## config.mk

```make
export PLATFORM = asap7
export DESIGN_NAME = bitstream_averager
export DESIGN_NICKNAME = d
export VERILOG_FILES = /design/src/rtl/bavg_pkg.sv /design/src/rtl/lfsr_galois.sv /design/src/rtl/bitstream_averager.sv
export SDC_FILE = /design/constraint.sdc
export NUM_CORES = 1
export LEC_CHECK = 0
export BUFFER_PORTS_ARGS = -buffer_cell BUFx2_ASAP7_75t_R
export CAP_MARGIN = 20
export CORE_UTILIZATION = 60
export CORNER = WC
export DETAILED_ROUTE_END_ITERATION = 10
export PLACE_DENSITY_LB_ADDON = 0.3
export SKIP_LAST_GASP = 1
export SLEW_MARGIN = 30
export SYNTH_ARGS = -nofsm -noshare
export SYNTH_HDL_FRONTEND = slang
export SYNTH_SLANG_ARGS = --single-unit
export TNS_END_PERCENT = 100
```

## constraint.sdc

```tcl
# times in ps, capacitances in fF
create_clock -name clk -period 710 [get_ports clk]
set_input_delay 35.5 -clock clk [delete_from_list [all_inputs] [get_ports clk]]
set_output_delay 35.5 -clock clk [all_outputs]
set_load 1 [all_outputs]
```

## src/rtl/bavg_pkg.sv

```systemverilog
// Shared types and defaults for the N-channel stochastic bitstream averager.
package bavg_pkg;

    typedef enum logic [1:0] {
        BAVG_RR    = 2'b00,
        BAVG_LFSR  = 2'b01,
        BAVG_EXACT = 2'b10,
        BAVG_RSVD  = 2'b11
    } mode_e;

    localparam logic [15:0] BAVG_LFSR_TAPS = 16'hB400;
    localparam logic [15:0] BAVG_LFSR_SEED = 16'hACE1;

    // Select-index width; a 2-channel averager still needs one index bit.
    function automatic int unsigned idx_width(int unsigned n);
        return (n > 2) ? $clog2(n) : 1;
    endfunction

endpackage

```

## src/rtl/lfsr_galois.sv

```systemverilog
// Galois LFSR with synchronous clear and step enable; state is the register itself.
module lfsr_galois #(
    parameter int unsigned     W    = 16,
    parameter logic [W-1:0]    TAPS = 16'hB400,
    parameter logic [W-1:0]    SEED = 16'hACE1
) (
    input  logic         clk,
    input  logic         rst_n,
    input  logic         clr,
    input  logic         step,
    output logic [W-1:0] state
);

    logic [W-1:0] state_q;
    logic [W-1:0] state_d;

    always_comb begin
        state_d = state_q;
        if (clr) begin
            state_d = SEED;
        end else if (step) begin
            state_d = state_q[0] ? ((state_q >> 1) ^ TAPS) : (state_q >> 1);
        end
    end

    always_ff @(posedge clk or negedge rst_n) begin
        if (!rst_n) begin
            state_q <= SEED;
        end else begin
            state_q <= state_d;
        end
    end

    assign state = state_q;

endmodule

```

## src/rtl/bitstream_averager.sv

```systemverilog
// N-channel stochastic scaled adder: one output bit per enabled cycle whose density is the
// mean of the input densities, by round-robin, LFSR-random or exact accumulate selection.
module bitstream_averager
    import bavg_pkg::*;
#(
    parameter int unsigned          N_CH      = 4,
    parameter int unsigned          LFSR_W    = 16,
    parameter logic [LFSR_W-1:0]    LFSR_TAPS = BAVG_LFSR_TAPS,
    parameter logic [LFSR_W-1:0]    LFSR_SEED = BAVG_LFSR_SEED,
    localparam int unsigned         IDXW      = idx_width(N_CH)
) (
    input  logic            clk,
    input  logic            rst_n,
    input  logic            clr,
    input  logic            en,
    input  logic [1:0]      mode,
    input  logic [N_CH-1:0] x,
    output logic            y,
    output logic            y_valid,
    output logic [IDXW-1:0] sel_dbg
);

    localparam logic [IDXW:0]   NCH_W   = (IDXW + 1)'(N_CH);
    localparam logic [IDXW-1:0] SEL_MAX = IDXW'(N_CH - 1);

    logic [IDXW-1:0]   sel_q, sel_d;
    logic [IDXW-1:0]   acc_q, acc_d;
    logic              y_q, y_d;
    logic              y_valid_q, y_valid_d;
    logic              lfsr_step;
    logic [LFSR_W-1:0] lfsr_state;

    logic [IDXW:0]     pop;
    logic [IDXW:0]     acc_sum;
    logic [IDXW:0]     lfsr_r;
    logic [IDXW-1:0]   lfsr_idx;
    logic              unused_lfsr_hi;

    lfsr_galois #(
        .W    (LFSR_W),
        .TAPS (LFSR_TAPS),
        .SEED (LFSR_SEED)
    ) u_lfsr (
        .clk   (clk),
        .rst_n (rst_n),
        .clr   (clr),
        .step  (lfsr_step),
        .state (lfsr_state)
    );

    // Only the low index bits choose a channel; the rest just feed the sequence.
    assign unused_lfsr_hi = ^lfsr_state[LFSR_W-1:IDXW];

    always_comb begin
        pop = '0;
        for (int i = 0; i < N_CH; i++) begin
            pop = pop + (IDXW + 1)'(x[i]);
        end
    end

    assign acc_sum = {1'b0, acc_q} + pop;

    // r < 2^IDXW <= 2*N_CH, so a single conditional subtract folds r into range.
    assign lfsr_r   = {1'b0, lfsr_state[IDXW-1:0]};
    assign lfsr_idx = (lfsr_r >= NCH_W) ? IDXW'(lfsr_r - NCH_W) : lfsr_state[IDXW-1:0];

    always_comb begin
        sel_d     = sel_q;
        acc_d     = acc_q;
        y_d       = y_q;
        y_valid_d = 1'b0;
        lfsr_step = 1'b0;
        if (clr) begin
            sel_d = '0;
            acc_d = '0;
            y_d   = 1'b0;
        end else if (en) begin
            y_valid_d = 1'b1;
            unique case (mode_e'(mode))
                BAVG_RR: begin
                    y_d   = x[sel_q];
                    sel_d = (sel_q == SEL_MAX) ? '0 : sel_q + IDXW'(1);
                end
                BAVG_LFSR: begin
                    y_d       = x[lfsr_idx];
                    lfsr_step = 1'b1;
                end
                BAVG_EXACT: begin
                    if (acc_sum >= NCH_W) begin
                        y_d   = 1'b1;
                        acc_d = IDXW'(acc_sum - NCH_W);
                    end else begin
                        y_d   = 1'b0;
                        acc_d = acc_sum[IDXW-1:0];
                    end
                end
                BAVG_RSVD: begin
                    y_d = 1'b0;
                end
            endcase
        end
    end

    always_ff @(posedge clk or negedge rst_n) begin
        if (!rst_n) begin
            sel_q     <= '0;
            acc_q     <= '0;
            y_q       <= 1'b0;
            y_valid_q <= 1'b0;
        end else begin
            sel_q     <= sel_d;
            acc_q     <= acc_d;
            y_q       <= y_d;
            y_valid_q <= y_valid_d;
        end
    end

    assign y       = y_q;
    assign y_valid = y_valid_q;
    assign sel_dbg = sel_q;

endmodule
```

**Word level (Yosys, flattened, before mapping)**

Cells that the tools add are included.

- Word-level logic and storage cells: 53
- Bits in registers: 22
- Output and inout port bits: 4

- Equal/unequal tests: 4
- Bitwise logic cells: 1
- Order comparisons: 4
- Mux-type cells: 25
- Reductions and logical operators: 7
- Add/sub/neg operators: 7

Operator list:

| kind | count |
|---|---|
| 2-to-1 mux 16 bit | 3 |
| 2-to-1 mux 2 bit | 9 |
| 2-to-1 mux 1 bit | 10 |
| nonzero test 2 bit | 4 |
| == test 2 bit (second input constant) | 3 |
| less-than comparator 2 x 3 -> 1 bit (second input constant) | 2 |
| binary-select mux 1 bit (select 2 bit) | 2 |
| NOT 3 -> 4 bit | 1 |
| one-hot mux 1 bit (4 select lines) | 1 |
| AND reduction 2 bit | 2 |
| subtractor 2 x 1 -> 2 bit (second input constant) | 2 |
| adder 2 x 1 -> 3 bit | 1 |
| adder 2 x 3 -> 3 bit | 1 |
| adder 3 x 1 -> 3 bit | 1 |
| greater-or-equal comparator 2 x 3 -> 1 bit (second input constant) | 1 |
| greater-or-equal comparator 3 bit (second input constant) | 1 |
| adder 1 x 1 -> 2 bit | 1 |
| adder 2 x 1 -> 2 bit (second input constant) | 1 |
| == test 2 x 1 -> 1 bit (second input constant) | 1 |
| zero test 2 bit | 1 |

**Logic depth before layout (Yosys ltp)**

Gate-level depths: netlist of the first run.

- Depth in word-level cells: 9
- Gate-level depth with buffers: 8

**Cells and area by module**

A second synthesis of the first run with hierarchy kept.

- Cells, all modules: 145
- Area total of the unflattened synthesis: 19.464 µm²

By module, submodules not included:

| module | area an instance (µm²) | times used | seq. area each (µm²) | cells an instance |
|---|---|---|---|---|
| lfsr_galois | 12.612 | 1 | 6.065 | 88 |
| bitstream_averager | 6.853 | 1 | 2.274 | 57 |

**Worst setup path before layout of the first run**

Ideal clock, no wire load.

- Path kind: input -> register
- Start: input port x[1]
- End: register y_q (netlist: y)
- Path buffers: 0
- Arrival: 354.3 ps
- Stages on the path: 8
- Library setup time: 39.3 ps
- Setup slack: 316.4 ps
- Path through: INVx1 -> FAx1 -> FAx1 -> FAx1 -> INVx1 -> OA31x2 -> OA221x2 -> AOI221x1

- Word-level cells in the longest chain between the ends: 9
- Elaborated cells on any way between the ends: 13
- Those cells by class: add/sub: 4; order compare: 1; mux: 8

Ends and longest elaborated chain:

| what | line | text |
|---|---|---|
| from (decl) | bitstream_averager.sv:17 | `input logic [N_CH-1:0] x,` |
| adder 1 x 1 -> 2 bit | bitstream_averager.sv:57 | `pop = pop + (IDXW + 1)'(x[i]);` |
| adder 2 x 1 -> 3 bit | bitstream_averager.sv:57 |  |
| adder 3 x 1 -> 3 bit | bitstream_averager.sv:57 |  |
| adder 2 x 3 -> 3 bit | bitstream_averager.sv:61 | `assign acc_sum = {1'b0, acc_q} + pop;` |
| greater-or-equal comparator 3 bit | bitstream_averager.sv:89 | `if (acc_sum >= NCH_W) begin` |
| 2-to-1 mux 1 bit | bitstream_averager.sv:89 |  |
| one-hot mux 1 bit (4 select lines) (*) | bitstream_averager.sv:79 | `unique case (mode_e'(mode))` |
| 2-to-1 mux 1 bit (*) | bitstream_averager.sv:77 | `end else if (en) begin` |
| 2-to-1 mux 1 bit (*) | bitstream_averager.sv:73 | `if (clr) begin` |
| to (signal assigned) | bitstream_averager.sv:113 | `y_q <= y_d;` |
| to (decl) | bitstream_averager.sv:28 | `logic y_q, y_d;` |

Every way passes the cells marked *; elsewhere a longest branch is shown, timed or not. The select of a mux whose other input is x is not followed.
A chain may end at the register's enable or synchronous reset.

**Worst setup path in the final report of the first run**

- Start: register acc_q[0]
- End: register y_q (netlist: y)

- Word-level cells in the longest chain between the ends: 6

Ends and longest elaborated chain:

| what | line | text |
|---|---|---|
| from (decl) | bitstream_averager.sv:27 | `logic [IDXW-1:0] acc_q, acc_d;` |
| from (signal assigned) | bitstream_averager.sv:107 | `acc_q <= '0;` |
| from (signal assigned) | bitstream_averager.sv:112 | `acc_q <= acc_d;` |
| adder 2 x 3 -> 3 bit | bitstream_averager.sv:61 |  |
| greater-or-equal comparator 3 bit | bitstream_averager.sv:89 |  |
| 2-to-1 mux 1 bit | bitstream_averager.sv:89 |  |
| one-hot mux 1 bit (4 select lines) | bitstream_averager.sv:79 |  |
| 2-to-1 mux 1 bit | bitstream_averager.sv:77 |  |
| 2-to-1 mux 1 bit | bitstream_averager.sv:73 |  |

Every way passes these cells. The select of a mux whose other input is x is not followed.

==> results.ini, run 1 <==
[final_layout]
final_common_cell=NAND2x1
fill_cells=162
drive_gt1_frac=0.302
syn2layout_area_growth_pct=11.5
diodes=0
final_cell_mix=NAND2x1, DFFASRHQNx1, TIEHIx1
fin_util=0.705
fin_nets=176

[clock_tree]
cts_tree=done
cts_buffers=3
insertion_delay_ps=72
cts_hold_buf=3
cts-htree-levels=1
clk_path_buf_depth=2
post_cts_resized=0
numClockSinks=22
root_buffer=BUFx2
clk_pin_slew_ps=61
cts_setup_buffers=0

[critical_path]
cp_max_fo=2
critPathBufInv=2
path_class=flip-flop to flip-flop
cp_cell_sequence=INVx1 > FAx1 > FAx1 > INVx1 > OA31x2 > OA221x2 > AOI221x1
start_kind=flip-flop
arrival_ps=427
cp.required_ps=751
cpPeakStageDelay_ps=110
end_kind=flip-flop
cp_top_family=flip-flops
cpMaxStageDelayCell=DFFASRHQNx1

[sta]
setup_violations=0
period_minus_slack_ps=386
period_share=0.544
skew_ps=7.18
worstMarginPinSlew_ps=166
rsz0062_at_grt=no
fmax_mhz=2590
hold_viol=0
slew_headroom=0.482
finalSetupTns_ps=0
final_max_slew_viol_count=0

[global_route]
grt_pass1_vias=1171
grt-busiest-layer=M2
grt_max_degree=23
grt-ovfl-total=0
grt_pass1_wl_um=515
grtUsagem4=0.0170
track_usage=0.0681
gr-usage-m3=0.142
grtUsagem2=0.153

[power]
vdd_drop_max_v=0.00164
powerDensity_mw_per_mm2=2220
p_leak_nw=186

[floorplan]
die-area_um2=58.1
start_util=0.632
die_x_um=7.62
num_rows=20
coreArea_um2=30.0
die_h_um=7.62
boundaryPins=14

[worst_hold_path]
hold_class=input pin to async pin

[synthesis]
netlist_instances=134
synthDistinctLibCells=23
syn-cell-area_um2=19.0
syn_avg_cell_area_um2=0.142
synth-seq-cells=22
yosysWarnings=1
yosysSeqAreaShare=0.439

[outcome]
status=finished, final reports clean

[route]
avgRoutedWirePerCell_um=1.47
final_antenna_net_count=0
routed_via_density=5.82
drt-total-wl_um=296
drc=0
via_count=1176
first_pass_iters=4
drt_iter0_markers=21

[placement]
place_congestion=0.476
dp_hpwl_um=216
portBuffers=13

[run]
maxCapViolations=0

## kinds of logic after synthesis
group,share of synthesized area
AND/OR/NAND/NOR,0.190
buffers and inverters,0.141
AO/OA/AOI/OAI,0.161
flip-flops,0.439
XOR/XNOR,0.0338
adder cells (fa/ha/maj),0.0323
other,0.00230
## path summary, 6_finish.rpt
kind,start,end,slack (ps),cells after the start
worst min-delay path,rst_n,u_lfsr.state[8],0.9,2
worst max register to register,acc_q[0],y,324,7
worst max-delay path,acc_q[0],y,324,7
min in group clk,mode[1],y,13,3
worst min register to register,y,y,99,1
max in group asynchronous,rst_n,u_lfsr.state[15],621,2
## registers in the layout, indices dropped and copies added, names as in the netlist
register,flops
u_lfsr.state,16
sel_dbg,2
y_valid,1
acc_q,2
y,1
## synth_stat cells
cell	number	area (µm²)
DFFASRHQNx1	22	8.34
FAx1	3	0.612
TIEHIx1	1	0.0437
AO21x1	9	0.787
AND3x1	2	0.175
NOR2x1	1	0.0875
INVx2	3	0.175
XOR2x2	1	0.160
BUFx3	3	0.262
BUFx6f	4	0.583
OA211x2	12	1.40
AND2x2	2	0.175
OR4x1	2	0.204
OA21x2	2	0.204
BUFx2	9	0.656
NAND2x1	31	2.71
INVx1	17	0.744
BUFx12f	1	0.262
OR3x1	3	0.262
AOI221x1	1	0.204
XNOR2x2	3	0.481
OA221x2	1	0.233
OA31x2	1	0.219
## metrics by stage
stage	instances	hold slack, ps	power (mW)	worst slack (ps)	cell area [µm²]
6_report	202	0.851	0.0469	324	21.2
5_1_grt	202	0.266	0.0488	308	21.2
4_1_cts	202	1.72	0.0472	322	21.2
3_5_place_dp	195	72.2	0.0345	265	20.7
3_3_place_gp	191	70.7	0.0340	282	20.3
2_1_floorplan	155	-7.34	0.0330	316	19.9
## report_power, final
group | internal, mW | switching [mW] | leakage, nW
clock network | 0.00393 | 0.00889 | 3.89
logic | 0.00493 | 0.00581 | 130
registers | 0.0219 | 0.00121 | 51.7
## layout make-up
class                      instances  area [µm²]  area share
inverter                          20       0.919      0.0434
tap                               40        1.17      0.0551
clock inverter                     1      0.0729     0.00344
tie                               22       0.962      0.0455
clock buffer                       3       0.219      0.0103
sequential                        22        8.34       0.394
multi-input combinational         74        7.92       0.374
timing repair buffer              20        1.57      0.0744
## per-layer routing
metal,share of wire,wire length (µm)
M7,0,0
M5,0.020,6
M4,0.084,25
M3,0.52,153
M2,0.37,110
M6,0,0
Power figures use the tool's default switching activity.
==> inputs of run 2 (changes only) <==
--- a/config.mk
+++ b/config.mk
@@ -5,9 +5,10 @@
 export SDC_FILE = /design/constraint.sdc
 export NUM_CORES = 1
 export LEC_CHECK = 0
+export ABC_AREA = 1
 export BUFFER_PORTS_ARGS = -buffer_cell BUFx2_ASAP7_75t_R
 export CAP_MARGIN = 20
-export CORE_UTILIZATION = 60
+export CORE_UTILIZATION = 53
 export CORNER = WC
 export DETAILED_ROUTE_END_ITERATION = 10
 export PLACE_DENSITY_LB_ADDON = 0.3
==> constraint.sdc (replaced) <==
# times in ps, capacitances in fF
create_clock -name clk -period 350 [get_ports clk]
set_input_delay 17.5 -clock clk [delete_from_list [all_inputs] [get_ports clk]]
set_output_delay 17.5 -clock clk [all_outputs]
set_load 1 [all_outputs]
==> run 2 against run 1 <==
Net effect: combinational power rose by 130%; clock skew shrank 0.90 ps; final area grew 7.2%; critical endpoint unchanged; largest power group unchanged; die area rose by 8.9%.
==> results.ini, run 2 <==
[synthesis]
syn-cell-area_um2=18.8  ; -0.92%
synthDistinctLibCells=24  ; +4.3%
syn_avg_cell_area_um2=0.144  ; +1.3%
synthArstFlopShare=1.00  ; unchanged
yosysWarnings=1  ; unchanged
synth_top_area_share=0.443  ; +0.00409
synth-seq-cells=22  ; unchanged
synth_flop_cell=DFFASRHQNx1
synth_most_common_cell=DFFASRHQNx1
synth_top_cell_by_area=DFFASRHQNx1
netlist_instances=131  ; -2.2%
synth_area_leaders=DFFASRHQNx1, NOR2x1, AOI21x1
synth_common_cells=DFFASRHQNx1, INVx1, NOR2x1, AOI21x1, OAI21x1
yosysSeqAreaShare=0.443  ; +0.00409

[final_layout]
largest_reg_flops=16  ; unchanged
fin_nets=192  ; +9.1%
final_common_cell=BUFx2
finalNonFillerCells=220  ; +8.9%
final_cell_mix=BUFx2, DFFASRHQNx1, TIEHIx1
fill_cells=168  ; +3.7%
diodes=0  ; unchanged
syn2layout_area_growth_pct=20.7
drive_gt1_frac=0.320  ; +0.0178

[clock_tree]
clk_path_buf_depth=2  ; unchanged
cts-htree-levels=1  ; unchanged
cts_hold_buf=8  ; +5
clk_pin_slew_ps=56  ; -5 ps
numClockSinks=22  ; unchanged
cts_tree=done
insertion_delay_ps=69  ; -3 ps
cts_setup_buffers=0  ; unchanged
post_cts_resized=0  ; unchanged
root_buffer=BUFx2
cts_buffers=3  ; unchanged

[route]
wl_m2_um=112  ; +1.8%
avgRoutedWirePerCell_um=1.36  ; -6.9%
final_antenna_net_count=0  ; unchanged
routed_via_density=5.40  ; -7.3%
first_pass_iters=2  ; -2
dr_wl_m3_um=157  ; +2.6%
drc=0  ; unchanged
via_count=1187  ; +0.94%
wl_m4_um=23  ; -8.0%
drt-total-wl_um=300  ; +1.4%
drt_iter0_markers=6  ; -71%

[power]
p_leak_nw=212  ; +14%
finalPower_uw=102  ; +120%
power_frac_seq=0.450  ; -0.045
internal_power_uw=68.6  ; +120%
swShare=0.329  ; -0.0105
switchingPower_uw=33.7  ; +110%
vdd_drop_max_v=0.00271  ; +65%
power_frac_comb=0.245  ; +0.013
pwr-share-clk=0.305  ; +0.032
powerDensity_mw_per_mm2=4510  ; +100%

[placement]
dp_hpwl_um=225  ; +3.9%
portBuffers=13  ; unchanged
placed_cells=208  ; +6.7%
preCtsSetupSlack_ps=-34.9  ; -300 ps
place_congestion=0.458  ; -3.8%

[floorplan]
num_rows=21  ; +5.0%
die_x_um=7.96  ; +4.4%
die_h_um=7.96  ; +4.4%
die-area_um2=63.3  ; +8.9%
start_util=0.564  ; -0.0685
boundaryPins=14  ; unchanged
coreArea_um2=33.4  ; +11%

[sta]
worstMarginPinSlew_ps=116  ; -49.6 ps
hold_viol=0  ; unchanged
setup_slack_ps=25.9  ; -298 ps
rsz0062_at_grt=no
period_minus_slack_ps=324  ; -61.9 ps
fmax_mhz=3090  ; +19%
skew_ps=6.28  ; -0.902 ps
period_share=0.926  ; +0.382
final_max_slew_viol_count=0  ; unchanged
slew_headroom=0.637  ; +0.155
setup_violations=0  ; unchanged

[critical_path]
cp.required_ps=394  ; -357 ps
cp_max_fo=2  ; unchanged
arrival_ps=368  ; -59 ps
start_kind=flip-flop
end_kind=flip-flop
reg2reg_from=acc_q[0]
rrSetupSlack_ps=26  ; -298 ps
r2r_end=y
path_class=flip-flop to flip-flop
r2r_cells=7  ; unchanged
cp-startpoint=acc_q[0]

[worst_hold_path]
hold_path_depth=5
hold_class=input pin to flip-flop
hold_path_end=y
hp-start=en

[global_route]
grt_pass1_wl_um=502  ; -2.5%
grt_pass1_vias=1183  ; +1.0%
grt_max_degree=17  ; -26%
grt-ovfl-total=0  ; unchanged
track_usage=0.0643  ; -0.00385

[run]
maxCapViolations=0  ; unchanged

[outcome]
status=finished, final reports clean

-- run 2: changes by cell type after synthesis, sizes merged, moves of 2 or more --
cell	previous run	this run
OA21	2	6
AO21	9	11
OAI21	0	11
XNOR2	3	1
NAND2	31	11
OA211	12	0
NOR2	1	17
AND2	2	9
BUF	17	4
AOI21	0	11
OR4	2	0
OR3	3	0
-- run 2: kinds of logic after synthesis --
| family | Yosys count | synth area share |
|---|---|---|
| AOI/OAI and AO/OA | 40 | 0.231 |
| xor gates and xnor gates | 2 | 0.0171 |
| adders and majority gates | 3 | 0.0326 |
| buffers and inverters | 25 | 0.0814 |
| DFF | 22 | 0.443 |
| other | 1 | 0.00233 |
| and+or+nand+nor | 38 | 0.192 |
-- run 2: worst max path at each step --
stage	to	slack (ps)	cells past startpoint
6_report	y	26	7
5_1_grt	y	11	7
4_1_cts	y	24	7
3_5_place_dp	acc_q[1]	-35	7
3_3_place_gp	acc_q[1]	-28	7
2_1_floorplan	acc_q[1]	15	6
-- run 2: metal layers --
metal | part of all wire | up-vias | global-route usage
M1 | - | 474 | -
M3 | 0.52 | 52 | 0.143
M6 | 0 | 0 | 0
M7 | 0 | - | 0
M4 | 0.077 | 9 | 0.0164
M5 | 0.020 | 0 | 0.0156
M2 | 0.37 | 652 | 0.137
-- run 2: final cells by class --
cell class,count,area [µm²],share of cell area
Clock buffer,4,0.394,0.0173
Inverter,21,0.991,0.0437
Multi-Input combinational cell,83,8.89,0.392
Sequential cell,22,8.34,0.367
Tap cell,42,1.22,0.0539
Tie cell,22,0.962,0.0424
Timing Repair Buffer,26,1.90,0.0835
-- run 2: critical path: stages (launching register included) --
cell	delay, ps
DFFASRHQNx1	96
INVx1	32
FAx1	42
FAx1	42
INVx1	25
OAI21x1	25
AOI21x1	18
AOI21x1	19
-- run 2: power by group through the flow --
| stage | logic (mW) | registers, mW | clock network [mW] |
|---|---|---|---|
| floorplan | 0.0189 | 0.0470 | 0 |
| global placement | 0.0235 | 0.0475 | 0 |
| detailed placement | 0.0239 | 0.0475 | 0 |
| CTS | 0.0252 | 0.0462 | 0.0322 |
| global route | 0.0265 | 0.0463 | 0.0335 |
| finish | 0.0251 | 0.0461 | 0.0313 |
-- run 2: per-stage QoR --
step / utilization / hold WS (ps) / cell area (µm²) / setup TNS (ps)
final: 0.680 / 8.84 / 22.7 / 0
after global routing: 0.680 / 2.94 / 22.7 / 0
after CTS: 0.680 / 4.66 / 22.7 / 0
after detailed placement: 0.651 / 53.1 / 21.7 / -51.1
after global placement: 0.651 / 52.6 / 21.7 / -40.0
after floorplan: - / -25.3 / 19.7 / 0
==> inputs of run 3 (changes only) <==
--- a/config.mk
+++ b/config.mk
@@ -8,7 +8,9 @@
 export ABC_AREA = 1
 export BUFFER_PORTS_ARGS = -buffer_cell BUFx2_ASAP7_75t_R
 export CAP_MARGIN = 20
-export CORE_UTILIZATION = 53
+export CELL_PAD_IN_SITES_DETAIL_PLACEMENT = 1
+export CELL_PAD_IN_SITES_GLOBAL_PLACEMENT = 2
+export CORE_UTILIZATION = 36
 export CORNER = WC
 export DETAILED_ROUTE_END_ITERATION = 10
 export PLACE_DENSITY_LB_ADDON = 0.3
==> run 3 against run 2 <==
Net effect: sequential share of layout area decreased by 0.47 points; critical endpoint unchanged; global-route usage decreased by 1.0 points; core utilization decreased by 22 points; first-iteration DRC count increased to 4.3 times the previous value; final cell count increased by 4.5%; critical path type unchanged; clock skew increased by 0.63 ps; combinational power about the same; setup slack got worse by 2.2 ps.
==> results.ini, run 3 (synthesis results as in run 2) <==
[critical_path]
cpPeakStageDelay_ps=97  ; about the same
reg2reg_from=acc_q[0]
cp.required_ps=397  ; +2 ps
cp_cell_sequence=INVx1 > FAx1 > FAx1 > INVx1 > OAI21x1 > AOI21x1 > AOI21x1
cpMaxStageDelayCell=DFFASRHQNx1
rrSetupSlack_ps=24  ; -2 ps
path_class=flip-flop to flip-flop
r2r_cells=7  ; unchanged
end_kind=flip-flop
arrival_ps=373  ; +5 ps
cp_max_fo=2  ; unchanged
start_kind=flip-flop
critPathBufInv=2  ; unchanged
r2r_end=y
cp_top_family=flip-flops

[final_layout]
fill_cells=345  ; +110%
fin_util=0.456  ; -0.224
final_cell_mix=BUFx2, DFFASRHQNx1, TIEHIx1
drive_gt1_frac=0.320  ; unchanged
diodes=0  ; unchanged
final_common_cell=BUFx2
largest_reg_flops=16  ; unchanged
finalNonFillerCells=230  ; +4.5%
syn2layout_area_growth_pct=22.2
fin_nets=192  ; unchanged

[clock_tree]
clk_path_buf_depth=2  ; unchanged
cts_buffers=3  ; unchanged
root_buffer=BUFx2
cts_tree=done
cts_setup_buffers=0  ; unchanged
post_cts_resized=0  ; unchanged
cts-htree-levels=1  ; unchanged
cts_hold_buf=7  ; -1
numClockSinks=22  ; unchanged
insertion_delay_ps=71  ; +2 ps
clk_pin_slew_ps=59  ; +3 ps

[power]
swShare=0.335  ; +0.00611
vdd_drop_max_v=0.00126  ; -54%
powerDensity_mw_per_mm2=4500  ; -0.40%
pwr-share-clk=0.310  ; +0.005
switchingPower_uw=34.6  ; +2.8%
p_leak_nw=212  ; +0.37%
power_frac_seq=0.446  ; -0.004
internal_power_uw=68.6  ; about the same
power_frac_comb=0.244  ; about the same

[sta]
slew_headroom=0.641  ; +0.00354
fmax_mhz=3060  ; -0.69%
period_minus_slack_ps=326  ; +2.24 ps
worstMarginPinSlew_ps=115  ; -1.13 ps
skew_ps=6.91  ; +0.629 ps
setup_slack_ps=23.7  ; -2.24 ps
hold_viol=0  ; unchanged
final_max_slew_viol_count=0  ; unchanged
setup_violations=0  ; unchanged
rsz0062_at_grt=no
period_share=0.932  ; +0.00641

[outcome]
status=finished, final reports clean

[worst_hold_path]
hold_class=input pin to flip-flop
hold_path_end=y
hold_path_depth=3  ; -2
hp-start=clr

[global_route]
grt-ovfl-total=0  ; unchanged
grt_pass1_wl_um=583  ; +16%
grt_max_degree=15  ; -2
track_usage=0.0539  ; -0.0104
grt_pass1_vias=1268  ; +7.2%

[route]
drt-total-wl_um=337  ; +12%
avgRoutedWirePerCell_um=1.47  ; +7.4%
final_antenna_net_count=0  ; unchanged
first_pass_iters=3  ; +1
via_count=1188  ; +0.084%
drc=0  ; unchanged
drt_iter0_markers=26  ; +20
routed_via_density=5.17  ; -4.3%

[floorplan]
die_x_um=9.23  ; +16%
die-area_um2=85.2  ; +34%
coreArea_um2=50.4  ; +51%
start_util=0.373  ; -0.191
boundaryPins=14  ; unchanged
num_rows=26  ; +24%
die_h_um=9.23  ; +16%

[placement]
preCtsSetupSlack_ps=-37.7  ; -2.79 ps
dp_hpwl_um=256  ; +14%
placed_cells=219  ; +5.3%
portBuffers=13  ; unchanged
place_congestion=0.532  ; +16%

[run]
maxCapViolations=0  ; unchanged

## run 3: cell counts in the layout (fill, tap and decap cells not counted)
No cell type changed its count.
## run 3: final cells by class
type | instances | area [µm²] | area share
Clock buffer | 4 | 0.394 | 0.0171
Inverter | 21 | 0.991 | 0.0431
Multi-Input combinational cell | 83 | 8.89 | 0.387
Sequential cell | 22 | 8.34 | 0.363
Tap cell | 52 | 1.52 | 0.0659
Tie cell | 22 | 0.962 | 0.0419
Timing Repair Buffer | 26 | 1.90 | 0.0824
## run 3: worst max path at each step
stage / from / endpoint / slack [ps] / depth (start not counted)
after detailed placement: x[1] / acc_q[1] / -38 / 7
after CTS: acc_q[0] / y / 20 / 7
final: acc_q[0] / y / 24 / 7
after global routing: acc_q[0] / y / 4 / 7
after floorplan: x[1] / acc_q[1] / 15 / 6
after global placement: x[1] / acc_q[1] / -30 / 7
## run 3: per-stage QoR
step	area (µm²)	setup TNS (ps)	power, mW	hold WS, ps
after floorplan	19.7	0	0.0659	-25.3
after global placement	22.1	-43.5	0.0715	55.2
after detailed placement	22.1	-56.2	0.0718	53.7
after CTS	23.0	0	0.105	3.83
after global routing	23.0	0	0.107	5.05
final	23.0	0	0.103	5.20
## run 3: power by group through the flow
stage,logic (mW),clock network [mW],registers [mW]
global route,0.0269,0.0341,0.0464
global placement,0.0240,0,0.0475
CTS,0.0255,0.0328,0.0462
finish,0.0252,0.0321,0.0461
floorplan,0.0189,0,0.0470
detailed placement,0.0243,0,0.0475
## run 3: routing by layer
layer / vias to the layer above / part of all wire / wire (µm) / track usage
M1: 474 / - / - / -
M2: 670 / 0.43 / 144 / 0.123
M3: 36 / 0.50 / 168 / 0.111
M4: 8 / 0.047 / 16 / 0.0109
M5: 0 / 0.021 / 7 / 0.0154
M6: 0 / 0 / 0 / 0
M7: - / 0 / 0 / 0
## run 3: worst min-delay path: cells and delay by family
family	cells	cell delay, ps
AOI/OAI and AO/OA	2	46
buffers and inverters	1	46
